<file path="src/rtl/ids_detector_if.sv">
`default_nettype none
// ============================================================================
// Module   : ids_detector_if
// Brief    : ROM sample / address / alarm bundle between the ROM and ids_detector
// Revision : 1.0  initial release
// ============================================================================
interface ids_detector_if #(
    parameter int ADDR_W = 8,
    parameter int DATA_W = 16
);
    logic [DATA_W-1:0] E_in;
    logic [DATA_W-1:0] O_in;
    logic              data_rdy;
    logic [ADDR_W-1:0] addra_out;
    logic [ADDR_W-1:0] addrb_out;
    logic              is_attacked;

    modport master (
        output E_in, O_in, data_rdy,
        input  addra_out, addrb_out, is_attacked
    );

    modport slave (
        input  E_in, O_in, data_rdy,
        output addra_out, addrb_out, is_attacked
    );
endinterface
`default_nettype wire

</file>
<file path="src/rtl/ids_detector.sv">
`default_nettype none
// ============================================================================
// Module   : ids_detector
// Brief    : Sweeps a dual-port sample ROM and raises a sticky alarm after
//            CONSEC_LIMIT consecutive samples with |E-O| > DIFF_THRESH.
// Revision : 1.0  initial release
// ============================================================================
module ids_detector #(
    parameter int ADDR_W       = 8,
    parameter int DATA_W       = 16,
    parameter int READ_LAT     = 1,
    parameter int DIFF_THRESH  = 64,
    parameter int CONSEC_LIMIT = 4
) (
    input  logic          clk,
    input  logic          rst,
    ids_detector_if.slave bus
);
    localparam int                 c_cnt_w  = $clog2(CONSEC_LIMIT + 1);
    localparam logic [c_cnt_w-1:0] c_limit  = c_cnt_w'(CONSEC_LIMIT);
    localparam logic [DATA_W-1:0]  c_thresh = DATA_W'(DIFF_THRESH);

    typedef enum logic [1:0] {
        S_IDLE  = 2'd0,
        S_RUN   = 2'd1,
        S_DRAIN = 2'd2
    } state_t;

    state_t              r_state;
    state_t              w_state_next;
    logic [ADDR_W-1:0]   r_addr;
    logic [READ_LAT-1:0] r_valid;
    logic [READ_LAT-1:0] w_valid_next;
    logic [c_cnt_w-1:0]  r_cnt;
    logic [c_cnt_w-1:0]  w_cnt_next;
    logic                r_attacked;
    logic [DATA_W-1:0]   w_diff;
    logic                w_anomaly;
    logic                w_cmp_en;

    // Valid pipe mirrors the ROM read latency so the tail lines up with E_in/O_in.
    generate
        if (READ_LAT == 1) begin : g_pipe_single
            assign w_valid_next = bus.data_rdy;
        end else begin : g_pipe_multi
            assign w_valid_next = {r_valid[READ_LAT-2:0], bus.data_rdy};
        end
    endgenerate

    assign w_diff    = (bus.E_in >= bus.O_in) ? (bus.E_in - bus.O_in) : (bus.O_in - bus.E_in);
    assign w_anomaly = (w_diff > c_thresh);
    // A non-idle state is implied by a valid tail; the term keeps the two views tied together.
    assign w_cmp_en  = r_valid[READ_LAT-1] && (r_state != S_IDLE);

    always_comb begin
        w_cnt_next = r_cnt;
        if (w_cmp_en) begin
            if (w_anomaly) begin
                w_cnt_next = (r_cnt == c_limit) ? r_cnt : (r_cnt + c_cnt_w'(1));
            end else begin
                w_cnt_next = '0;
            end
        end
    end

    always_comb begin
        w_state_next = S_IDLE;
        if (bus.data_rdy) begin
            w_state_next = S_RUN;
        end else if (|w_valid_next) begin
            w_state_next = S_DRAIN;
        end
    end

    always_ff @(posedge clk or negedge rst) begin
        if (!rst) begin
            r_state <= S_IDLE;
        end else begin
            r_state <= w_state_next;
        end
    end

    always_ff @(posedge clk or negedge rst) begin
        if (!rst) begin
            r_addr     <= '0;
            r_valid    <= '0;
            r_cnt      <= '0;
            r_attacked <= 1'b0;
        end else begin
            if (bus.data_rdy) begin
                r_addr <= r_addr + ADDR_W'(1);
            end
            r_valid <= w_valid_next;
            r_cnt   <= w_cnt_next;
            if (w_cmp_en && (w_cnt_next == c_limit)) begin
                r_attacked <= 1'b1;
            end
        end
    end

    assign bus.addra_out   = r_addr;
    assign bus.addrb_out   = r_addr;
    assign bus.is_attacked = r_attacked;

endmodule
`default_nettype wire

</file>
<file path="src/flat_wrapper.sv">
// flat-port wrapper written by rule: the top's interface ports become plain ports
module ids_detector_flat 
#(
    parameter int ADDR_W       = 8,
    parameter int DATA_W       = 16,
    parameter int READ_LAT     = 1,
    parameter int DIFF_THRESH  = 64,
    parameter int CONSEC_LIMIT = 4
)
  (clk, rst, bus_E_in, bus_O_in, bus_data_rdy, bus_addra_out, bus_addrb_out, bus_is_attacked);
  ids_detector_if #(.ADDR_W(ADDR_W), .DATA_W(DATA_W)) bus_i ();
  input  logic clk;
  input  logic rst;
  input wire logic [$bits(bus_i.E_in)-1:0] bus_E_in;
  input wire logic [$bits(bus_i.O_in)-1:0] bus_O_in;
  input wire logic [$bits(bus_i.data_rdy)-1:0] bus_data_rdy;
  output wire logic [$bits(bus_i.addra_out)-1:0] bus_addra_out;
  output wire logic [$bits(bus_i.addrb_out)-1:0] bus_addrb_out;
  output wire logic [$bits(bus_i.is_attacked)-1:0] bus_is_attacked;
  assign bus_i.E_in = bus_E_in;
  assign bus_i.O_in = bus_O_in;
  assign bus_i.data_rdy = bus_data_rdy;
  assign bus_addra_out = bus_i.addra_out;
  assign bus_addrb_out = bus_i.addrb_out;
  assign bus_is_attacked = bus_i.is_attacked;
  ids_detector #(.ADDR_W(ADDR_W), .DATA_W(DATA_W), .READ_LAT(READ_LAT), .DIFF_THRESH(DIFF_THRESH), .CONSEC_LIMIT(CONSEC_LIMIT)) u_core (.clk(clk), .rst(rst), .bus(bus_i));
endmodule
</file>
<file path="config.mk">
export PLATFORM = asap7
export DESIGN_NAME = ids_detector_flat
export DESIGN_NICKNAME = d
export VERILOG_FILES = /design/src/rtl/ids_detector_if.sv /design/src/rtl/ids_detector.sv /design/src/flat_wrapper.sv
export SDC_FILE = /design/constraint.sdc
export NUM_CORES = 1
export LEC_CHECK = 0
export BUFFER_PORTS_ARGS = -buffer_cell BUFx2_ASAP7_75t_R
export CAP_MARGIN = 40
export CORE_ASPECT_RATIO = 0.5
export CORE_MARGIN = 1
export CORE_UTILIZATION = 52
export CORNER = BC
export DETAILED_ROUTE_END_ITERATION = 10
export HOLD_SLACK_MARGIN = 12.0
export PLACE_DENSITY = 0.87
export RECOVER_POWER = 50
export SYNTH_ARGS = -nofsm -noshare
export SYNTH_HDL_FRONTEND = slang
export SYNTH_SLANG_ARGS = --single-unit
</file>
<file path="constraint.sdc">
# times in ps, capacitances in fF
create_clock -name clk -period 300 [get_ports clk]
set_input_delay 30 -clock clk [delete_from_list [all_inputs] [get_ports clk]]
set_output_delay 30 -clock clk [all_outputs]
set_load 3 [all_outputs]
</file>
* Word-level counts from Yosys, hierarchy flattened
Index checks and enable logic that the tools add are counted.
Word-level totals: bits in registers 14, memory bits (writable) 0, bits in read-only memories 0, bits in latches 0, input bits 35, output and inout bits 17, memories 0
Operators by class: div/mod/pow operators 0, $add $sub $neg 4, bitwise operators 0, shifts and indexed selects 0, reductions and logical operators 3, muxes and demuxes 5, equal/unequal tests 2, multiply operators 0, $lt $le $gt $ge 2
Operators by type and width (count):
- subtractor 16 bit | 2
- >= comparator 16 bit | 1
- greater-than comparator 16 x 7 -> 1 bit, second input constant | 1
- two-way mux 16 bit | 1
- two-way mux 3 bit | 3
- adder 8 x 1 -> 8 bit, second input constant | 1
- == test 3 bit, second input constant | 2
- adder 3 x 1 -> 3 bit, second input constant | 1
- logical AND 1 bit | 2
- nonzero test 2 bit | 1
- two-way mux 1 bit | 1

* Depth between registers and ports, before layout
Gate-level depths: netlist of the first run.
depth in word-level cells 7, gate-level depth with buffers 13, mapped depth without buffers 12

* Worst setup path before layout of the first run
Ideal clock, no wire load.
path type in2reg, start in bus_E_in[0], end reg u_core.r_cnt[1], cell stages on the path 13, data arrival time 307.9 ps, library setup time 5.3 ps, buffers on the path 1, required time 294.7 ps, slack -13.1 ps, path through BUFx3 INVx1 AO31x2 AO21x2 AND4x1 OA31x2 AND2x2 AO32x1 XNOR2x2 OR5x1 OR4x1 AND2x2 AO22x2
Between the ends: cells in the longest elaborated chain, start to end 5, elaborated cells on any way between the ends 7, those cells by class 2 x add/sub; 2 x order compare; 3 x mux
Ends and longest elaborated chain:
- start: declaration | RTL line flat_wrapper.sv:14 | input wire logic [$bits(bus_i.E_in)-1:0] bus_E_in;
- subtractor 16 bit / >= comparator 16 bit (equally long branches) | RTL line ids_detector.sv:50 | assign w_diff = (bus.E_in >= bus.O_in) ? (bus.E_in - bus.O_in) : (bus.O_in - bus.E_in);
- two-way mux 16 bit * | RTL line ids_detector.sv:50
- greater-than comparator 16 x 7 -> 1 bit * | RTL line ids_detector.sv:51 | assign w_anomaly = (w_diff > c_thresh);
- two-way mux 3 bit * | RTL line ids_detector.sv:58 | if (w_anomaly) begin
- two-way mux 3 bit * | RTL line ids_detector.sv:57 | if (w_cmp_en) begin
- via u_core.w_cnt_next[1] | RTL line ids_detector.sv:35 | logic [c_cnt_w-1:0] w_cnt_next;
- end signal: assignment | RTL line ids_detector.sv:94 | r_cnt <= w_cnt_next;
- end: declaration | RTL line ids_detector.sv:34 | logic [c_cnt_w-1:0] r_cnt;
Mark *: on every way through the listed nets, which the timed path passes. The rest lies on a longest branch. A chain may end at the register's enable or synchronous reset.

* Final worst setup path of the first run
start in bus_E_in[3], end reg u_core.r_cnt[1]
The elaborated chain is that of the path after synthesis.

==> flow_metrics.tcl, run 1 <==
set metrics [dict create \
    cp.buffers_inverters 1 \
    final_setup_viols 0 \
    dp_hpwl_um 655.7 \
    worst-setup-path-type "in2reg" \
    ctsResizeCount 0 \
    synth.avg_cell_area_um2 0.1156 \
    buffer_ports.inserted 51 \
    num_io_pins 52 \
    finalClockSkew_ps 1.469 \
    timing.final.max_slew_violations 0 \
    cts_made_buffers 3 \
    timing.critical_path.arrival_ps 319 \
    crit_path_max_incr_delay_ps 35 \
    cts.reportedPaths.clkPinSlew_ps 12 \
    start_util 0.5524 \
    final_period_minus_worst_setup_slack_ps 286.7 \
    final_nets 447 \
    peakVddDrop_mv 4.127 \
    slew-limit-headroom 0.8701 \
    vias_in_the_first_global_route 2962 \
    grt.total_usage 0.08890 \
    clkLatencyLatePin_ps 36 \
    yosys_warnings 1 \
    numClockSinks 13 \
    crit_path_cell_trace "BUFx2 -> XNOR2x1 -> NAND2x2 -> AO21x2 -> AND4x1 -> OA31x2 -> AO221x1 -> OA21x2 -> XOR2x2 -> OR5x1 -> OR4x1 -> AND2x2 -> AO22x2" \
    clock-root-buffer "BUFx4_ASAP7_75t_R" \
    layout.cells.most_common "BUFx3_ASAP7_75t_R" \
    wl_per_cell_um 1.650 \
    worstSetupStartpoint "bus_E_in[3]" \
    final_cells 451 \
    ff2ff_setup_slack_ps 106 \
    layout-drive-gt1-share 0.5718 \
    first_drt_pass_iteration_count 3 \
    synth-async-reset-ratio 1.000 \
    crit_slowest_cell "OA31x2_ASAP7_75t_R" \
    synthFlopType "DFFASRHQNx1_ASAP7_75t_R" \
    drc 0 \
    fmax_mhz 3488 \
    yosys_register_bits 13 \
    total_power_divided_by_cell_area_nw_per_um2 13460 \
    drt-total-wl_um 744 \
    outcome "finished, final reports clean" \
    post_dp_cell_area_um2 43.77 \
    drt_iter0_drc 65 \
    worst_path_dominant_cell_family "simple AND/OR/NAND/NOR gates" \
    power.static_leakage_nw 29.28 \
    routed-via-count 2970 \
    wl_m4_um 61 \
    synth_cells 294 \
    setup.worst_path.end_class "flip-flop" \
    core_area_um2 61.53 \
    grt_overflow 0 \
    r2r-end "u_core.bus.addra_out[7]" \
    worst-endpoint-required_ps 332 \
    post_synth_instance_area_um2 33.99 \
    finalCritPeriodShare 0.9556 \
    max_cap_violations 0 \
    placed_cells_incl_taps 443 \
    dieWidth_um 13.43 \
    most-common-layout-cells "BUFx3_ASAP7_75t_R, BUFx2_ASAP7_75t_R, INVx1_ASAP7_75t_R" \
    dieArea_um2 103.7 \
    std_cell_rows 20 \
    design_area_um2 44.44 \
    startpoint_type "primary input" \
    crit_fanout 10 \
    r2r.worst_path.cells 5 \
    finalWeightedCongestion 0.6047 \
    grt_first_pass_wirelength_um 1226 \
    hold_crit_class "in2async" \
    antenna-diode-count 0 \
    synth_cell_types 41 \
    m3RoutedLength_um 388 \
    max_slew.worst_pin.slew_ps 41.58 \
    flow.area_growth_from_synthesis_pct 30.76 \
    rsz0062_at_grt "false" \
    share_of_the_yosys_chip_area_belonging_to_registers 0.1450 \
    route.antenna.remaining_nets 0 \
    route.layer.m2.wl_um 267 \
    detail_route.vias_per_cell 6.585 \
    timing.final.hold_violations 0 \
    ctsHtreeMaxLevel 1 \
    tritoncts "done" \
    grt_max_degree 14 \
    dieHeight_um 7.717 \
    rr_startpoint "u_core.bus.addra_out[0]" \
    ctsLongestPathBuffers 2 \
]
==> logic make-up after synthesis <==
family                   after synthesis  synth area share
flip-flops                            13            0.1450
buffers and inverters                 57           0.09138
AND/OR/NAND/NOR                       96            0.2673
AO/OA/AOI/OAI                         74            0.2634
XOR/XNOR                              30            0.1429
other                                  1          0.001287
adder cells (fa/ha/maj)               23           0.08880
==> sequential cells by signal (all words and copies together), names as in the netlist <==
| signal | count |
|---|---|
| u_core.r_cnt | 3 |
| u_core.r_state | 1 |
| u_core.bus.is_attacked | 1 |
| u_core.bus.addra_out | 8 |
==> where the power goes <==
group,internal [mW],switching (mW),leakage (nW),total [mW]
combinational,0.219,0.193,27.4,0.412
sequential,0.108,0.0292,1.57,0.137
clock,0.0281,0.0205,0.272,0.0487
==> what timing repair did <==
item	CTS	global route
hold endpoints to repair	14	0
endpoints found under the setup margin	0	0
setup buffers	0	0
hold buffers	4	0
==> worst max-delay path by stage <==
stage                            endpoint  cells past startpoint
after floorplan           u_core.r_cnt[1]                     13
after global placement    u_core.r_cnt[1]                     13
after detailed placement  u_core.r_cnt[1]                     13
after global routing      u_core.r_cnt[1]                     13
final                     u_core.r_cnt[1]                     13
after CTS                 u_core.r_cnt[1]                     13
==> per-layer routing <==
layer  share of wire  GRT usage  up-vias
M5             0.036    0.01691        0
M6                 0          0        0
M1                 -          -     1216
M7                 0          0        -
M4             0.082    0.02621       35
M3              0.52     0.2060      143
M2              0.36     0.1795     1576
==> layout make-up <==
class,instances,area (µm²)
multi-input cells,223,26.03
fillers,294,17.09
repair buffers,117,9.550
flip-flops and latches,13,4.928
inverters,41,1.823
well taps,40,1.166
tie cells,13,0.5686
clock buffers,4,0.3791
==> stage by stage <==
step	setup TNS (ps)	setup WS [ps]	util	power, mW	hold slack [ps]
3_3_place_gp	-49.08	-15.02	0.7114	0.5378	34.73
4_1_cts	0	15.23	0.7223	0.5986	19.58
6_report	0	13.32	0.7223	0.5984	18.79
2_1_floorplan	-19.77	-7.816	-	0.4493	13.10
5_1_grt	0	7.375	0.7223	0.6157	20.81
3_5_place_dp	-75.12	-21.62	0.7114	0.5479	34.36
==> cells in the mapped netlist, types with 6 or more instances <==
cell type | instances | area share
MAJx2_ASAP7_75t_R | 23 | 0.089
AND3x1_ASAP7_75t_R | 14 | 0.036
OR2x2_ASAP7_75t_R | 10 | 0.026
OA21x2_ASAP7_75t_R | 10 | 0.030
XOR2x2_ASAP7_75t_R | 9 | 0.042
OR4x1_ASAP7_75t_R | 7 | 0.021
AO21x1_ASAP7_75t_R | 23 | 0.059
AO221x1_ASAP7_75t_R | 6 | 0.026
DFFASRHQNx1_ASAP7_75t_R | 13 | 0.15
BUFx2_ASAP7_75t_R | 12 | 0.026
AOI21x1_ASAP7_75t_R | 10 | 0.034
NOR2x1_ASAP7_75t_R | 7 | 0.018
AND2x2_ASAP7_75t_R | 22 | 0.057
NAND2x1_ASAP7_75t_R | 20 | 0.051
INVx1_ASAP7_75t_R | 41 | 0.053
XNOR2x2_ASAP7_75t_R | 18 | 0.085
OAI21x1_ASAP7_75t_R | 6 | 0.021
==> worst reg2reg max path: stages (launching register included) <==
cell                     delay [ps]
DFFASRHQNx1_ASAP7_75t_R          47
OR3x1_ASAP7_75t_R                33
OR3x1_ASAP7_75t_R                32
OR3x1_ASAP7_75t_R                29
OR2x2_ASAP7_75t_R                20
XNOR2x2_ASAP7_75t_R              20
(Power assumes the default switching activity.)
==> inputs of run 2 (changes only) <==
CORE_MARGIN = 2   (was 1)
==> run 2 against run 1 <==
Worst hold slack better by 0.46 ps. Register-to-register slack is essentially flat. Critical path type unchanged. Highest routed layer unchanged. Via count increased by 1.3%. Largest power group unchanged. Non-clock buffer count down 2.
==> flow_metrics.tcl, run 2 (synthesis gave the netlist of run 1 again) <==
set metrics [dict create \
    design_area_um2 44.21 \
    ctsResizeCount 0 \
    final_cells 449 \
    peakVddDrop_mv 4.084 \
    cts_made_buffers 3 \
    slew-limit-headroom 0.8658 \
    final_nets 445 \
    crit_fanout 10 \
    placed_cells_incl_taps 441 \
    fmax_mhz 3487 \
    r2r.worst_path.cells 5 \
    dieHeight_um 9.717 \
    tritoncts "done" \
    numClockSinks 13 \
    flow.area_growth_from_synthesis_pct 30.07 \
    rsz0062_at_grt "false" \
    finalCritPeriodShare 0.9558 \
    largest_register_ff_count 8 \
    grt_overflow 0 \
    cts_setup_buffers 0 \
    routed-via-count 3010 \
    core_area_um2 61.24 \
    ctsLongestPathBuffers 2 \
    dieWidth_um 15.43 \
    drt-total-wl_um 783 \
    route.antenna.remaining_nets 0 \
    layout-drive-gt1-share 0.5697 \
    drt_iter0_drc 93 \
    buffer_ports.inserted 51 \
    utilization 0.7219 \
    dieArea_um2 150.0 \
    hold_crit_class "in2async" \
    post_dp_cell_area_um2 43.54 \
    max_cap_violations 0 \
    grt_first_pass_wirelength_um 1297 \
    max_slew.worst_pin.slew_ps 42.95 \
    drc 0 \
    num_io_pins 52 \
    grt_max_degree 14 \
    timing.final.max_slew_violations 0 \
    cts.reportedPaths.clkPinSlew_ps 12 \
    most-common-layout-cells "BUFx3_ASAP7_75t_R, BUFx2_ASAP7_75t_R, INVx1_ASAP7_75t_R" \
    final_period_minus_worst_setup_slack_ps 286.8 \
    finalClockSkew_ps 1.593 \
    std_cell_rows 20 \
    worst-setup-path-type "in2reg" \
    clkLatencyLatePin_ps 37 \
    total_power_divided_by_cell_area_nw_per_um2 13550 \
    ctsHtreeMaxLevel 1 \
    grt.total_usage 0.06241 \
    first_drt_pass_iteration_count 4 \
    detail_route.vias_per_cell 6.704 \
    vias_in_the_first_global_route 2871 \
    final_setup_viols 0 \
    timing.final.hold_violations 0 \
    power.static_leakage_nw 29.08 \
    outcome "finished, final reports clean" \
    p_total_uw 599.0 \
    dp_hpwl_um 705.9 \
    cts.hold.buffers_added 4 \
    timing.critical_path.arrival_ps 319 \
    worst-endpoint-required_ps 333 \
    worstSetupStartpoint "bus_E_in[3]" \
    wl_per_cell_um 1.744 \
    layout.cells.most_common "BUFx3_ASAP7_75t_R" \
    antenna-diode-count 0 \
    setup.worst_path.end_class "flip-flop" \
    start_util 0.5550 \
    startpoint_type "primary input" \
    nFillCells 302 \
    rr_startpoint "u_core.bus.addra_out[0]" \
    clock-root-buffer "BUFx4_ASAP7_75t_R" \
    finalWeightedCongestion 0.5873 \
    setup_tns_ps 0 \
]
-- run 2: path summary, 6_finish.rpt --
path / end / slack [ps]
max in group asynchronous: u_core.bus.addra_out[7] / 271
min reg2reg: u_core.bus.is_attacked / 47
max: u_core.r_cnt[1] / 13
min: u_core.bus.addra_out[5] / 19
max reg2reg: u_core.bus.addra_out[7] / 106
min in group clk: u_core.r_state[0] / 21
-- run 2: worst max-delay path: stages --
cell and delay, ps:
BUFx2_ASAP7_75t_R 14, XNOR2x1_ASAP7_75t_R 20, NAND2x2_ASAP7_75t_R 10, AO21x2_ASAP7_75t_R 15, AND4x1_ASAP7_75t_R 28, OA31x2_ASAP7_75t_R 35
AND3x1_ASAP7_75t_R 25, NOR3x1_ASAP7_75t_R 12, OR4x1_ASAP7_75t_R 27, OR5x1_ASAP7_75t_R 29, OR4x1_ASAP7_75t_R 31, AND2x2_ASAP7_75t_R 21
AO22x2_ASAP7_75t_R 19
-- run 2: area by class of cell --
| type | count | area, µm² | share of cell area |
|---|---|---|---|
| clock buffers | 4 | 0.3791 | 0.008575 |
| inverters | 41 | 1.823 | 0.04123 |
| multi-input cells | 223 | 26.03 | 0.5887 |
| flip-flops and latches | 13 | 4.928 | 0.1115 |
| well taps | 40 | 1.166 | 0.02639 |
| tie cells | 13 | 0.5686 | 0.01286 |
| repair buffers | 115 | 9.317 | 0.2108 |
-- run 2: metal layers --
layer  vias to the layer above  routed length, µm  part of all wire  global-route usage
M4                          44                 63             0.080             0.01701
M2                        1588                279              0.36              0.1291
M7                           -                  0                 0                   0
M5                           0                 32             0.041             0.01190
M1                        1213                  -                 -                   -
M6                           0                  0                 0                   0
M3                         165                407              0.52              0.1407
-- run 2: power by group --
part           internal [mW]  total (mW)  switching (mW)
sequential             0.108       0.137          0.0293
combinational          0.218       0.412           0.194
clock                 0.0281      0.0494          0.0212
-- run 2: stage by stage --
step	hold slack, ps	setup slack, ps
finish	19.25	13.25
global route	20.19	8.631
CTS	19.49	13.88
detailed placement	34.71	-22.51
global placement	34.83	-15.76
floorplan	13.10	-7.816
